[src/rtl/pwm_pkg.sv]
// Shared servo-PWM constants and FSM state type, used by the decoder and the PWM generator.
package pwm_pkg;

  localparam int unsigned DEF_PERIOD_CYCLES  = 1_000_000;
  localparam int unsigned DEF_MIN_PULSE      = 25_000;
  localparam int unsigned DEF_MAX_PULSE      = 125_000;
  localparam int unsigned DEF_TIMEOUT_CYCLES = 2_000_000;
  localparam int unsigned DUTY_MAX           = 125;
  localparam int unsigned DUTY_DEFAULT       = 25;
  localparam int unsigned WIDTH_W            = 20;
  localparam int unsigned DUTY_W             = 8;

  typedef enum logic [1:0] {
    StIdle = 2'd0,
    StHigh = 2'd1,
    StLow  = 2'd2
  } pwm_state_e;

endpackage

[src/rtl/pwm_sync_edge.sv]
// Two-flop synchronizer for the asynchronous PWM line plus rise/fall detection
// against a third registered copy.
module pwm_sync_edge (
  input  logic clk,
  input  logic rst,
  input  logic i_async,
  output logic o_rise,
  output logic o_fall
);

  logic r_meta;
  logic r_sync;
  logic r_prev;

  always_ff @(posedge clk) begin
    if (rst) begin
      r_meta <= 1'b0;
      r_sync <= 1'b0;
      r_prev <= 1'b0;
    end else begin
      r_meta <= i_async;
      r_sync <= r_meta;
      r_prev <= r_sync;
    end
  end

  assign o_rise = r_sync & ~r_prev;
  assign o_fall = ~r_sync & r_prev;

endmodule

[src/rtl/pwm_decoder.sv]
// Servo PWM decoder: measures the synchronized high time and converts it to a 0..125 duty
// with a prescaled accumulator, flagging short/long pulses and loss of signal.
module pwm_decoder
  import pwm_pkg::*;
#(
  parameter int unsigned PERIOD_CYCLES  = DEF_PERIOD_CYCLES,
  parameter int unsigned MIN_PULSE      = DEF_MIN_PULSE,
  parameter int unsigned MAX_PULSE      = DEF_MAX_PULSE,
  parameter int unsigned TIMEOUT_CYCLES = DEF_TIMEOUT_CYCLES
) (
  input  logic               clk,
  input  logic               rst,
  input  logic               en,
  input  logic               pwm_in,
  output logic [DUTY_W-1:0]  duty,
  output logic [WIDTH_W-1:0] pulse_width,
  output logic               valid,
  output logic               err_short,
  output logic               err_long,
  output logic               lost
);

  localparam int unsigned STEP  = (MAX_PULSE - MIN_PULSE) / DUTY_MAX;
  localparam int unsigned PRE_W = (STEP > 1) ? $clog2(STEP) : 1;
  localparam int unsigned GAP_W = $clog2(TIMEOUT_CYCLES + 1);

  localparam logic [WIDTH_W-1:0] MinWidth    = WIDTH_W'(MIN_PULSE);
  localparam logic [WIDTH_W-1:0] MaxWidth    = WIDTH_W'(MAX_PULSE);
  localparam logic [PRE_W-1:0]   StepLast    = PRE_W'(STEP - 1);
  localparam logic [GAP_W-1:0]   GapMax      = GAP_W'(TIMEOUT_CYCLES);
  localparam logic [DUTY_W-1:0]  DutyMax     = DUTY_W'(DUTY_MAX);
  localparam logic [DUTY_W-1:0]  DutyDefault = DUTY_W'(DUTY_DEFAULT);

  if (MIN_PULSE >= MAX_PULSE || MAX_PULSE >= PERIOD_CYCLES || STEP == 0) begin : g_param_check
    $error("pwm_decoder: inconsistent pulse parameters");
  end

  logic w_rise;
  logic w_fall;

  pwm_sync_edge u_sync_edge (
    .clk     (clk),
    .rst     (rst),
    .i_async (pwm_in),
    .o_rise  (w_rise),
    .o_fall  (w_fall)
  );

  pwm_state_e         r_state, w_state_d;
  logic [WIDTH_W-1:0] r_width, w_width_d, w_width_inc;
  logic [PRE_W-1:0]   r_pre, w_pre_d;
  logic [DUTY_W-1:0]  r_acc, w_acc_d;
  logic [GAP_W-1:0]   r_gap, w_gap_d, w_gap_inc;
  logic               r_lost, w_lost_d;
  logic [DUTY_W-1:0]  r_duty, w_duty_d;
  logic [WIDTH_W-1:0] r_pw, w_pw_d;
  logic               r_valid, w_valid_d;
  logic               r_short, w_short_d;
  logic               r_long, w_long_d;

  always_comb begin
    w_state_d   = r_state;
    w_width_d   = r_width;
    w_pre_d     = r_pre;
    w_acc_d     = r_acc;
    w_gap_d     = r_gap;
    w_lost_d    = r_lost;
    w_duty_d    = r_duty;
    w_pw_d      = r_pw;
    w_valid_d   = 1'b0;
    w_short_d   = 1'b0;
    w_long_d    = 1'b0;
    w_width_inc = (r_width == '1) ? r_width : r_width + WIDTH_W'(1);
    w_gap_inc   = (r_gap == GapMax) ? r_gap : r_gap + GAP_W'(1);

    if (!en) begin
      w_state_d = StIdle;
      w_width_d = '0;
      w_pre_d   = '0;
      w_acc_d   = '0;
      w_gap_d   = '0;
      w_lost_d  = 1'b0;
    end else begin
      unique case (r_state)
        StIdle, StLow: begin
          // A rise beats a simultaneous timeout, so lost never sets in that cycle.
          if (w_rise) begin
            w_state_d = StHigh;
            w_width_d = '0;
            w_pre_d   = '0;
            w_acc_d   = '0;
            w_gap_d   = '0;
            w_lost_d  = 1'b0;
          end else begin
            w_gap_d = w_gap_inc;
            if (w_gap_inc == GapMax) w_lost_d = 1'b1;
          end
        end
        StHigh: begin
          w_width_d = w_width_inc;
          // Each cycle past MIN_PULSE advances the prescaler; every STEP of them is one duty unit.
          if (w_width_inc > MinWidth) begin
            if (r_pre == StepLast) begin
              w_pre_d = '0;
              if (r_acc < DutyMax) w_acc_d = r_acc + DUTY_W'(1);
            end else begin
              w_pre_d = r_pre + PRE_W'(1);
            end
          end
          if (w_fall) begin
            w_state_d = StLow;
            w_pw_d    = w_width_inc;
            if (w_width_inc < MinWidth) begin
              w_short_d = 1'b1;
            end else if (w_width_inc > MaxWidth) begin
              w_long_d = 1'b1;
            end else begin
              w_valid_d = 1'b1;
              w_duty_d  = w_acc_d;
            end
          end
        end
        default: w_state_d = StIdle;
      endcase
    end
  end

  always_ff @(posedge clk) begin
    if (rst) begin
      r_state <= StIdle;
      r_width <= '0;
      r_pre   <= '0;
      r_acc   <= '0;
      r_gap   <= '0;
      r_lost  <= 1'b0;
      r_duty  <= DutyDefault;
      r_pw    <= '0;
      r_valid <= 1'b0;
      r_short <= 1'b0;
      r_long  <= 1'b0;
    end else begin
      r_state <= w_state_d;
      r_width <= w_width_d;
      r_pre   <= w_pre_d;
      r_acc   <= w_acc_d;
      r_gap   <= w_gap_d;
      r_lost  <= w_lost_d;
      r_duty  <= w_duty_d;
      r_pw    <= w_pw_d;
      r_valid <= w_valid_d;
      r_short <= w_short_d;
      r_long  <= w_long_d;
    end
  end

  assign duty        = r_duty;
  assign pulse_width = r_pw;
  assign valid       = r_valid;
  assign err_short   = r_short;
  assign err_long    = r_long;
  assign lost        = r_lost;

endmodule
[config.mk]
export PLATFORM = ihp-sg13g2
export DESIGN_NAME = pwm_decoder
export DESIGN_NICKNAME = d
export VERILOG_FILES = /design/src/rtl/pwm_pkg.sv /design/src/rtl/pwm_sync_edge.sv /design/src/rtl/pwm_decoder.sv
export SDC_FILE = /design/constraint.sdc
export NUM_CORES = 1
export LEC_CHECK = 0
export BUFFER_PORTS_ARGS = -buffer_cell sg13g2_buf_4
export CORE_ASPECT_RATIO = 0.75
export CORE_MARGIN = 20
export CORE_UTILIZATION = 28
export DETAILED_ROUTE_END_ITERATION = 8
export PLACE_DENSITY_LB_ADDON = 0.08
export SLEW_MARGIN = 10
export SYNTH_ARGS = -nofsm -noshare
export SYNTH_HDL_FRONTEND = slang
export SYNTH_HIERARCHICAL = 1
export SYNTH_SLANG_ARGS = --single-unit
[constraint.sdc]
create_clock -name clk -period 2.45 [get_ports clk]
set_input_delay 0.3675 -clock clk [delete_from_list [all_inputs] [get_ports clk]]
set_output_delay 0.3675 -clock clk [all_outputs]
set_load 0.005 [all_outputs]
==> flow_summary.ini, run 1 <==
[clocking]
cts.sinks = 96
htree_levels = 4
clk_latency_ns = 0.30
hold_buffers = 0
post_cts_resized = 0
cts_max_path_buffers = 2
clk_pin_slew_ns = 0.03
clk_root_buffer_cell = buf_8
cts_tree = done
cts_setup_buffers = 0
cts_buffers = 17

[placement]
place.gp.congestion = 0.476
dp.cells = 797
place_area_sq_um = 11200
io_buffers = 35
hpwl_um = 17300
place_ws_ns = 0.197

[sta]
period_minus_slack_ns = 2.25
slew_headroom = 0.839
worstMarginPinSlew_ns = 0.403
clock_skew_ns = 0.00395
hold_viol_final = 0
drv_fanout = 1
max_clock_freq_mhz = 444
finalCritPeriodShare = 0.919
drv_slew = 0
finalSetupViolCount = 0
timing.hold.ws_ns = 0.221
tns_ns = 0
fin_ws_ns = 0.199
rsz0062_at_grt = no

[finish]
layout-drive-gt1-share = 0.0872
nets = 820
fin_cells = 814
area_growth_pct = 16.4
diodes = 0
utilization = 0.333
design_area_sq_um = 11900

[logic_synthesis]
netlist_top_cells_count = 96 x dfrbpq_1, 78 x nor2_1, 72 x a21oi_1
synth.most_common_cell = dfrbpq_1
ys_warn_count = 4
ys_ff_latch = 96
syn-cell-area_sq_um = 10200
synth.avg_cell_area_sq_um = 15.2
netlist_top_cells_area = dfrbpq_1 46%, a21oi_1 6.4%, o21ai_1 6.1%, nor2_1 5.5%, nand2_1 3.4%
syn_inst = 675
synth_top_area_share = 0.459
seq_area_frac_synth = 0.459
synth_cell_types = 41
yosysTopAreaCell = dfrbpq_1
synth_flop_cell = dfrbpq_1

[routing]
firstDrtPassIters = 4
wl_um = 22200
wl_per_cell_um = 27.2
postRouteAntennaNets = 0
drc = 0
wl_metal4_um = 436
drtIter0Drc = 184
viasPerCell = 5.97
vias = 4858
wl_metal2_um = 9650
dr_wl_metal3_um = 12000
highest_layer = Metal5

[critical_path]
crit_path_end_kind = flop
critPathRequiredTime_ns = 2.62
worst-path-max-fanout = 8
arrival_ns = 2.42
crit_path_start_kind = flop
worstSetupPathType = reg -> reg

[outcome]
violations = fanout limit
run_status = complete, but fails checks

[min_path]
hold_class = in -> reg

[floorplanning]
start_util = 0.286
dieArea_sq_um = 53600
die_w_um = 261
rows = 43
die_y_um = 206
num_tap_cells = 0
coreArea_sq_um = 35800
io_pins = 36

[power]
vdd.ir_drop.worst_mv = 4.26
p_leak_nw = 1540
power.total_mw = 3.66
power_density_nw_per_um2 = 307

[global_routing]
overflow = 0
grt_usage = 0.0553
grt_max_degree = 17
antenna_found_initial = 0
first_global_vias = 5042
grt_pass1_wl_um = 34100

[run]
maxCapViolCount = 0
where the power goes:
part	internal, mW	switching, mW
registers	2.12	0.00267
clock network	0.977	0.479
logic	0.0171	0.0634
layout make-up:
class | count | area [sq um]
repair buffers | 91 | 920
clock buffers | 17 | 749
fillers | 2382 | 23900
inverters | 25 | 136
multi-input cells | 489 | 4710
tie cells | 96 | 697
flip-flops and latches | 96 | 4700
cells in the final DEF (no fill, tap or decap), drive strengths merged, types with 4 or more instances in the layout:
cell,instances
a21oi,74
or2,6
nand3,26
tiehi,96
nand4,14
or4,4
nand3b,4
nand2b,10
dfrbpq,96
nor3,28
nor4,7
xnor2,14
nor2b,14
a22oi,23
buf,108
inv,25
xor2,7
or3,5
o21ai,69
and2,20
nor2,78
and3,15
nand2,49
and4,14
worst max-delay path, stage by stage (launching register included):
cell and delay [ns]:
dfrbpq_1 0.23, nand4_1 0.31, nor4_2 0.28, buf_2 0.17, and3_1 0.19, or4_2 0.13, a21oi_1 0.06, a221oi_1 0.22
buf_2 0.18, buf_1 0.13, a21oi_2 0.07, o21ai_1 0.10, a21oi_1 0.07
cell families (layout without fill, tap and decap cells):
family	Yosys count	in the layout	synth area share
XOR/XNOR	21	21	0.0298
other	2	96	0.00142
flip-flops	96	96	0.459
multiplexers	3	3	0.00549
AO/OA/AOI/OAI	171	171	0.159
buffers and inverters	88	133	0.0803
AND/OR/NAND/NOR	294	294	0.265
state kept, by name (all words and copies together), names as in the netlist, 2 cells and up:
register and count:
r_gap 21, pulse_width 20, r_width 20, r_pre 10
duty 8, r_acc 8, r_state 2
routing by layer:
metal	track usage	up-vias
Metal1	-	2590
Metal2	0.110	2205
Metal3	0.111	59
Metal4	0	4
Metal5	0	-
worst paths after layout:
path	endpoint	cells past startpoint	startpoint	slack, ns
setup / recovery	r_acc[3]$_SDFFE_PP0P_	12	r_width[7]$_SDFFE_PP0P_	0.20
hold / removal	u_sync_edge/r_meta$_SDFF_PP0_	2	pwm_in	0.22
hold reg to reg	u_sync_edge/r_sync$_SDFF_PP0_	1	u_sync_edge/r_meta$_SDFF_PP0_	0.27
setup reg to reg	r_acc[3]$_SDFFE_PP0P_	12	r_width[7]$_SDFFE_PP0P_	0.20
(Power assumes the default switching activity.)
==> run 2, diff against run 1 <==
--- a/config.mk
+++ b/config.mk
@@ -6,6 +6,8 @@
 export NUM_CORES = 1
 export LEC_CHECK = 0
 export BUFFER_PORTS_ARGS = -buffer_cell sg13g2_buf_4
+export CELL_PAD_IN_SITES_DETAIL_PLACEMENT = 0
+export CELL_PAD_IN_SITES_GLOBAL_PLACEMENT = 2
 export CORE_ASPECT_RATIO = 0.75
 export CORE_MARGIN = 20
 export CORE_UTILIZATION = 28
==> run 2 against run 1 <==
The flow still finishes with violations (fanout limit). Sequential share of layout area shrank 0.072 points. Clock skew grew 0.0052 ns. Clock power is essentially flat. Count of clock-buffer cells in the layout is the same. Combinational power grew 2%.
==> flow_summary.ini, run 2 (synthesis gave the netlist of run 1 again) <==
[power]
p_leak_nw = 1530
vdd.ir_drop.worst_mv = 2.48
power_density_nw_per_um2 = 308

[critical_path]
slowest_delay_ns = 0.27
crit_path_start_kind = flop
arrival_ns = 2.43
worstPathCellList = nand4_1, nor4_2, buf_1, and3_1, or4_2, a21oi_1, a221oi_1, buf_2, buf_2, and2_1, a21oi_1, a21oi_1
critPathRequiredTime_ns = 2.63
crit_path_frequent_cell = a21oi_1
cpMaxStageDelayCell = nor4_2
worst-path-max-fanout = 8
worstSetupPathType = reg -> reg
crit_path_end_kind = flop

[sta]
fin_ws_ns = 0.198
slew_headroom = 0.795
max_clock_freq_mhz = 444
worstMarginPinSlew_ns = 0.514
drv_slew = 0
hold_viol_final = 0
finalSetupViolCount = 0
period_minus_slack_ns = 2.25
drv_fanout = 1
rsz0062_at_grt = no
clock_skew_ns = 0.00917
finalCritPeriodShare = 0.919
tns_ns = 0

[global_routing]
overflow = 0
grt_pass1_wl_um = 35400
grt_max_degree = 17
grt_usage = 0.0584
first_global_vias = 5110
antenna_found_initial = 0

[clocking]
clk_pin_slew_ns = 0.03
clk_root_buffer_cell = buf_8
clk_latency_ns = 0.31
cts_max_path_buffers = 2
cts_tree = done
cts_setup_buffers = 0
cts_buffers = 17
hold_buffers = 0
htree_levels = 4
cts.sinks = 96

[placement]
io_buffers = 35
hpwl_um = 18000
place_ws_ns = 0.211
place_area_sq_um = 11200
place.gp.congestion = 0.480

[routing]
wl_um = 23300
drtIter0Drc = 193
wl_metal2_um = 10400
drc = 0
firstDrtPassIters = 4
postRouteAntennaNets = 0
dr_wl_metal3_um = 12800
vias = 4793
viasPerCell = 5.87
wl_metal4_um = 82
wl_per_cell_um = 28.5

[min_path]
hold_class = in -> reg

[run]
maxCapViolCount = 0

[finish]
seqCellArea_sq_um = 4700
design_area_sq_um = 11900
mostFrequentLayoutCells = 96 x dfrbpq_1, 96 x tiehi, 78 x nor2_1, 72 x a21oi_1, 69 x o21ai_1
area_growth_pct = 16.6
multiInputGateArea_sq_um = 4710
largest_register_ffs = 21
diodes = 0
nets = 823
layout-drive-gt1-share = 0.0869
utilization = 0.333
filler_cell_count = 2398
regMostFlops = r_gap

[floorplanning]
num_tap_cells = 0
dieArea_sq_um = 53600
die_w_um = 261
io_pins = 36
coreArea_sq_um = 35800
start_util = 0.286
die_y_um = 206
rows = 43

[outcome]
violations = fanout limit
run_status = complete, but fails checks
[run 2: worst paths after layout]
path,from,end,slack (ns),depth (start not counted)
max reg2reg,r_width[7]$_SDFFE_PP0P_,duty[6]$_SDFFE_PP0P_,0.20,12
min,pwm_in,u_sync_edge/r_meta$_SDFF_PP0_,0.22,2
max,r_width[7]$_SDFFE_PP0P_,duty[6]$_SDFFE_PP0P_,0.20,12
min reg2reg,u_sync_edge/r_meta$_SDFF_PP0_,u_sync_edge/r_sync$_SDFF_PP0_,0.26,1
[run 2: area by class of cell]
cell class                 instances  area share
inverter                          25      0.0114
clock buffer                      17      0.0628
timing repair buffer              94      0.0789
tie                               96      0.0583
sequential                        96       0.394
multi-input combinational        489       0.395
[run 2: repair_timing]
action | CTS | global route
endpoints found under the hold margin | 0 | 0
setup endpoints to repair | 0 | 1
gates resized for setup | 0 | 1
[run 2: where the power goes]
group,switching [mW],internal [mW]
clock network,0.499,0.978
logic,0.0654,0.0170
registers,0.00239,2.12
[run 2: per-layer routing]
layer   vias to the layer above  GRT usage  share of wire
Metal1                     2590          -              -
Metal2                     2179      0.114           0.45
Metal3                       24      0.118           0.55
Metal4                        0          0         0.0035
Metal5                        -          0              0
[run 2: critical path, delay by kind of cell (launching register included)]
kind / cells / cell delay (ns)
and+or+nand+nor: 5 / 0.98
buffers and inverters: 3 / 0.49
AOI/OAI and AO/OA: 4 / 0.42
DFF: 1 / 0.23
[run 2: through the flow]
step	power, mW	hold WS, ns	cells
floorplan	2.19	0.243	769
global placement	2.22	0.251	800
detailed placement	2.22	0.254	800
CTS	3.73	0.194	817
global route	3.79	0.188	817
finish	3.68	0.221	817
==> run 3, diff against run 2 <==
--- a/config.mk
+++ b/config.mk
@@ -8,7 +8,6 @@
 export BUFFER_PORTS_ARGS = -buffer_cell sg13g2_buf_4
 export CELL_PAD_IN_SITES_DETAIL_PLACEMENT = 0
 export CELL_PAD_IN_SITES_GLOBAL_PLACEMENT = 2
-export CORE_ASPECT_RATIO = 0.75
 export CORE_MARGIN = 20
 export CORE_UTILIZATION = 28
 export DETAILED_ROUTE_END_ITERATION = 8
==> run 3 against run 2 <==
The run still ends with fanout limit unresolved. Via count shrank 0.73%. Non-clock buffer count grew 6. Setup slack lost 0.032 ns. Total power shrank 0.48%. Count of clock-buffer cells in the layout is the same. Die area shrank 0.30%. Cell count grew 0.73%. Global-route usage shrank 0.32 points. Register-to-register slack lost 0.03 ns. Clock skew shrank 0.0017 ns. Core utilization grew 0.50 points. Critical path type unchanged. Critical endpoint is now duty[4]$_SDFFE_PP1P_.
==> flow_summary.ini, run 3 (synthesis gave the netlist of run 1 again) <==
[outcome]
run_status = complete, but fails checks
violations = fanout limit

[routing]
vias = 4758
wl_per_cell_um = 26.6
wl_metal4_um = 141
drc = 0
wl_um = 21900
wl_metal2_um = 11700
dr_wl_metal3_um = 10100
firstDrtPassIters = 4
postRouteAntennaNets = 0
viasPerCell = 5.78
drtIter0Drc = 185

[clocking]
cts_buffers = 17
cts_max_path_buffers = 2
cts.sinks = 96
clk_root_buffer_cell = buf_8
cts_tree = done
htree_levels = 4
clk_latency_ns = 0.30
clk_pin_slew_ns = 0.03
hold_buffers = 0

[critical_path]
crit_path_end_kind = flop
worst-path-max-fanout = 8
worstPathCellList = nand4_1, buf_2, nor4_1, mux2_2, nor4_2, o21ai_1, a221oi_1, buf_1, buf_1, nand3_1, a21oi_2, o21ai_1
cpMaxStageDelayCell = mux2_2
slowest_delay_ns = 0.27
critPathRequiredTime_ns = 2.63
worstSetupPathType = reg -> reg
crit_path_start_kind = flop
arrival_ns = 2.46

[sta]
period_minus_slack_ns = 2.28
worstMarginPinSlew_ns = 0.387
drv_fanout = 1
slew_headroom = 0.846
timing.hold.ws_ns = 0.200
tns_ns = 0
hold_viol_final = 0
max_clock_freq_mhz = 438
drv_slew = 0
finalSetupViolCount = 0
finalCritPeriodShare = 0.932
clock_skew_ns = 0.00745
rsz0062_at_grt = no

[finish]
mostFrequentLayoutCells = 96 x dfrbpq_1, 96 x tiehi, 78 x nor2_1, 72 x a21oi_1, 69 x o21ai_1
area_growth_pct = 16.9
layout-drive-gt1-share = 0.0838
diodes = 0
fin_cells = 823
largest_register_ffs = 21
nets = 829
regMostFlops = r_gap

[power]
comb_power_share = 0.022
swShare = 0.150
p_seq_frac = 0.579
p_leak_nw = 1500
clkPwrFrac = 0.399
p_sw_uw = 550
power.total_mw = 3.66
power_density_nw_per_um2 = 306
vdd.ir_drop.worst_mv = 6.23
internal-power_mw = 3.11

[floorplanning]
die_y_um = 231
num_tap_cells = 0
io_pins = 36
dieArea_sq_um = 53500
start_util = 0.289
die_w_um = 231
rows = 49
coreArea_sq_um = 35400

[min_path]
hold_class = in -> reg

[global_routing]
first_global_vias = 5020
grt_usage = 0.0552
grt_max_degree = 17
antenna_found_initial = 0
overflow = 0
grt_pass1_wl_um = 34100

[placement]
hpwl_um = 16900
dp.cells = 802
io_buffers = 35
place.gp.congestion = 0.493

[run]
maxCapViolCount = 0
[run 3: cell count changes in the layout (fill, tap and decap cells not counted)]
cell	previous run	this run
buf_4	35	36
buf_2	3	1
buf_1	56	63
nor4_2	3	2
nor4_1	4	5
[run 3: path summary, 6_finish.rpt]
kind,start,endpoint,slack [ns],cells after the start
max,r_width[2]$_SDFFE_PP0P_,duty[4]$_SDFFE_PP1P_,0.17,12
min,rst,u_sync_edge/r_meta$_SDFF_PP0_,0.20,2
max reg2reg,r_width[2]$_SDFFE_PP0P_,duty[4]$_SDFFE_PP1P_,0.17,12
min reg2reg,u_sync_edge/r_meta$_SDFF_PP0_,u_sync_edge/r_sync$_SDFF_PP0_,0.26,1
[run 3: power groups by stage]
| stage | Combinational, mW | Clock, mW | Sequential [mW] |
|---|---|---|---|
| 2_1_floorplan | 0.0529 | 0 | 2.14 |
| 3_3_place_gp | 0.0809 | 0 | 2.14 |
| 3_5_place_dp | 0.0810 | 0 | 2.14 |
| 4_1_cts | 0.0812 | 1.50 | 2.12 |
| 5_1_grt | 0.0941 | 1.56 | 2.12 |
| 6_report | 0.0806 | 1.46 | 2.12 |
[run 3: repair_timing]
action,in CTS,in global routing
setup endpoints to repair,0,11
resized for setup,0,0
setup buffers,0,4
[run 3: area by class of cell]
cell class	instances	area, sq um
clock buffers	17	749
multi-input cells	489	4700
tie cells	96	697
fillers	2371	23400
inverters	25	136
flip-flops and latches	96	4700
repair buffers	100	989
[run 3: per-stage QoR]
step	setup slack [ns]	area [sq um]	utilization
final	0.166	12000	0.338
after detailed placement	0.0785	11200	0.316
after CTS	0.0555	11900	0.337
after global placement	0.135	11200	0.316
after global routing	0.0213	12000	0.338
after floorplan	0.371	10900	-
[run 3: worst max-delay path: cells and delay by family, from the launching register on]
| kind | cells | cell delay [ns] |
|---|---|---|
| AND/OR/NAND/NOR | 4 | 0.66 |
| AO/OA/AOI/OAI | 4 | 0.50 |
| buffers and inverters | 3 | 0.48 |
| multiplexers | 1 | 0.27 |
| flip-flops | 1 | 0.24 |
[run 3: routing by layer]
metal,part of all wire,vias up,global-route usage
Metal5,0,-,0
Metal4,0.0064,0,0
Metal2,0.53,2115,0.132
Metal3,0.46,34,0.0927
Metal1,-,2609,-
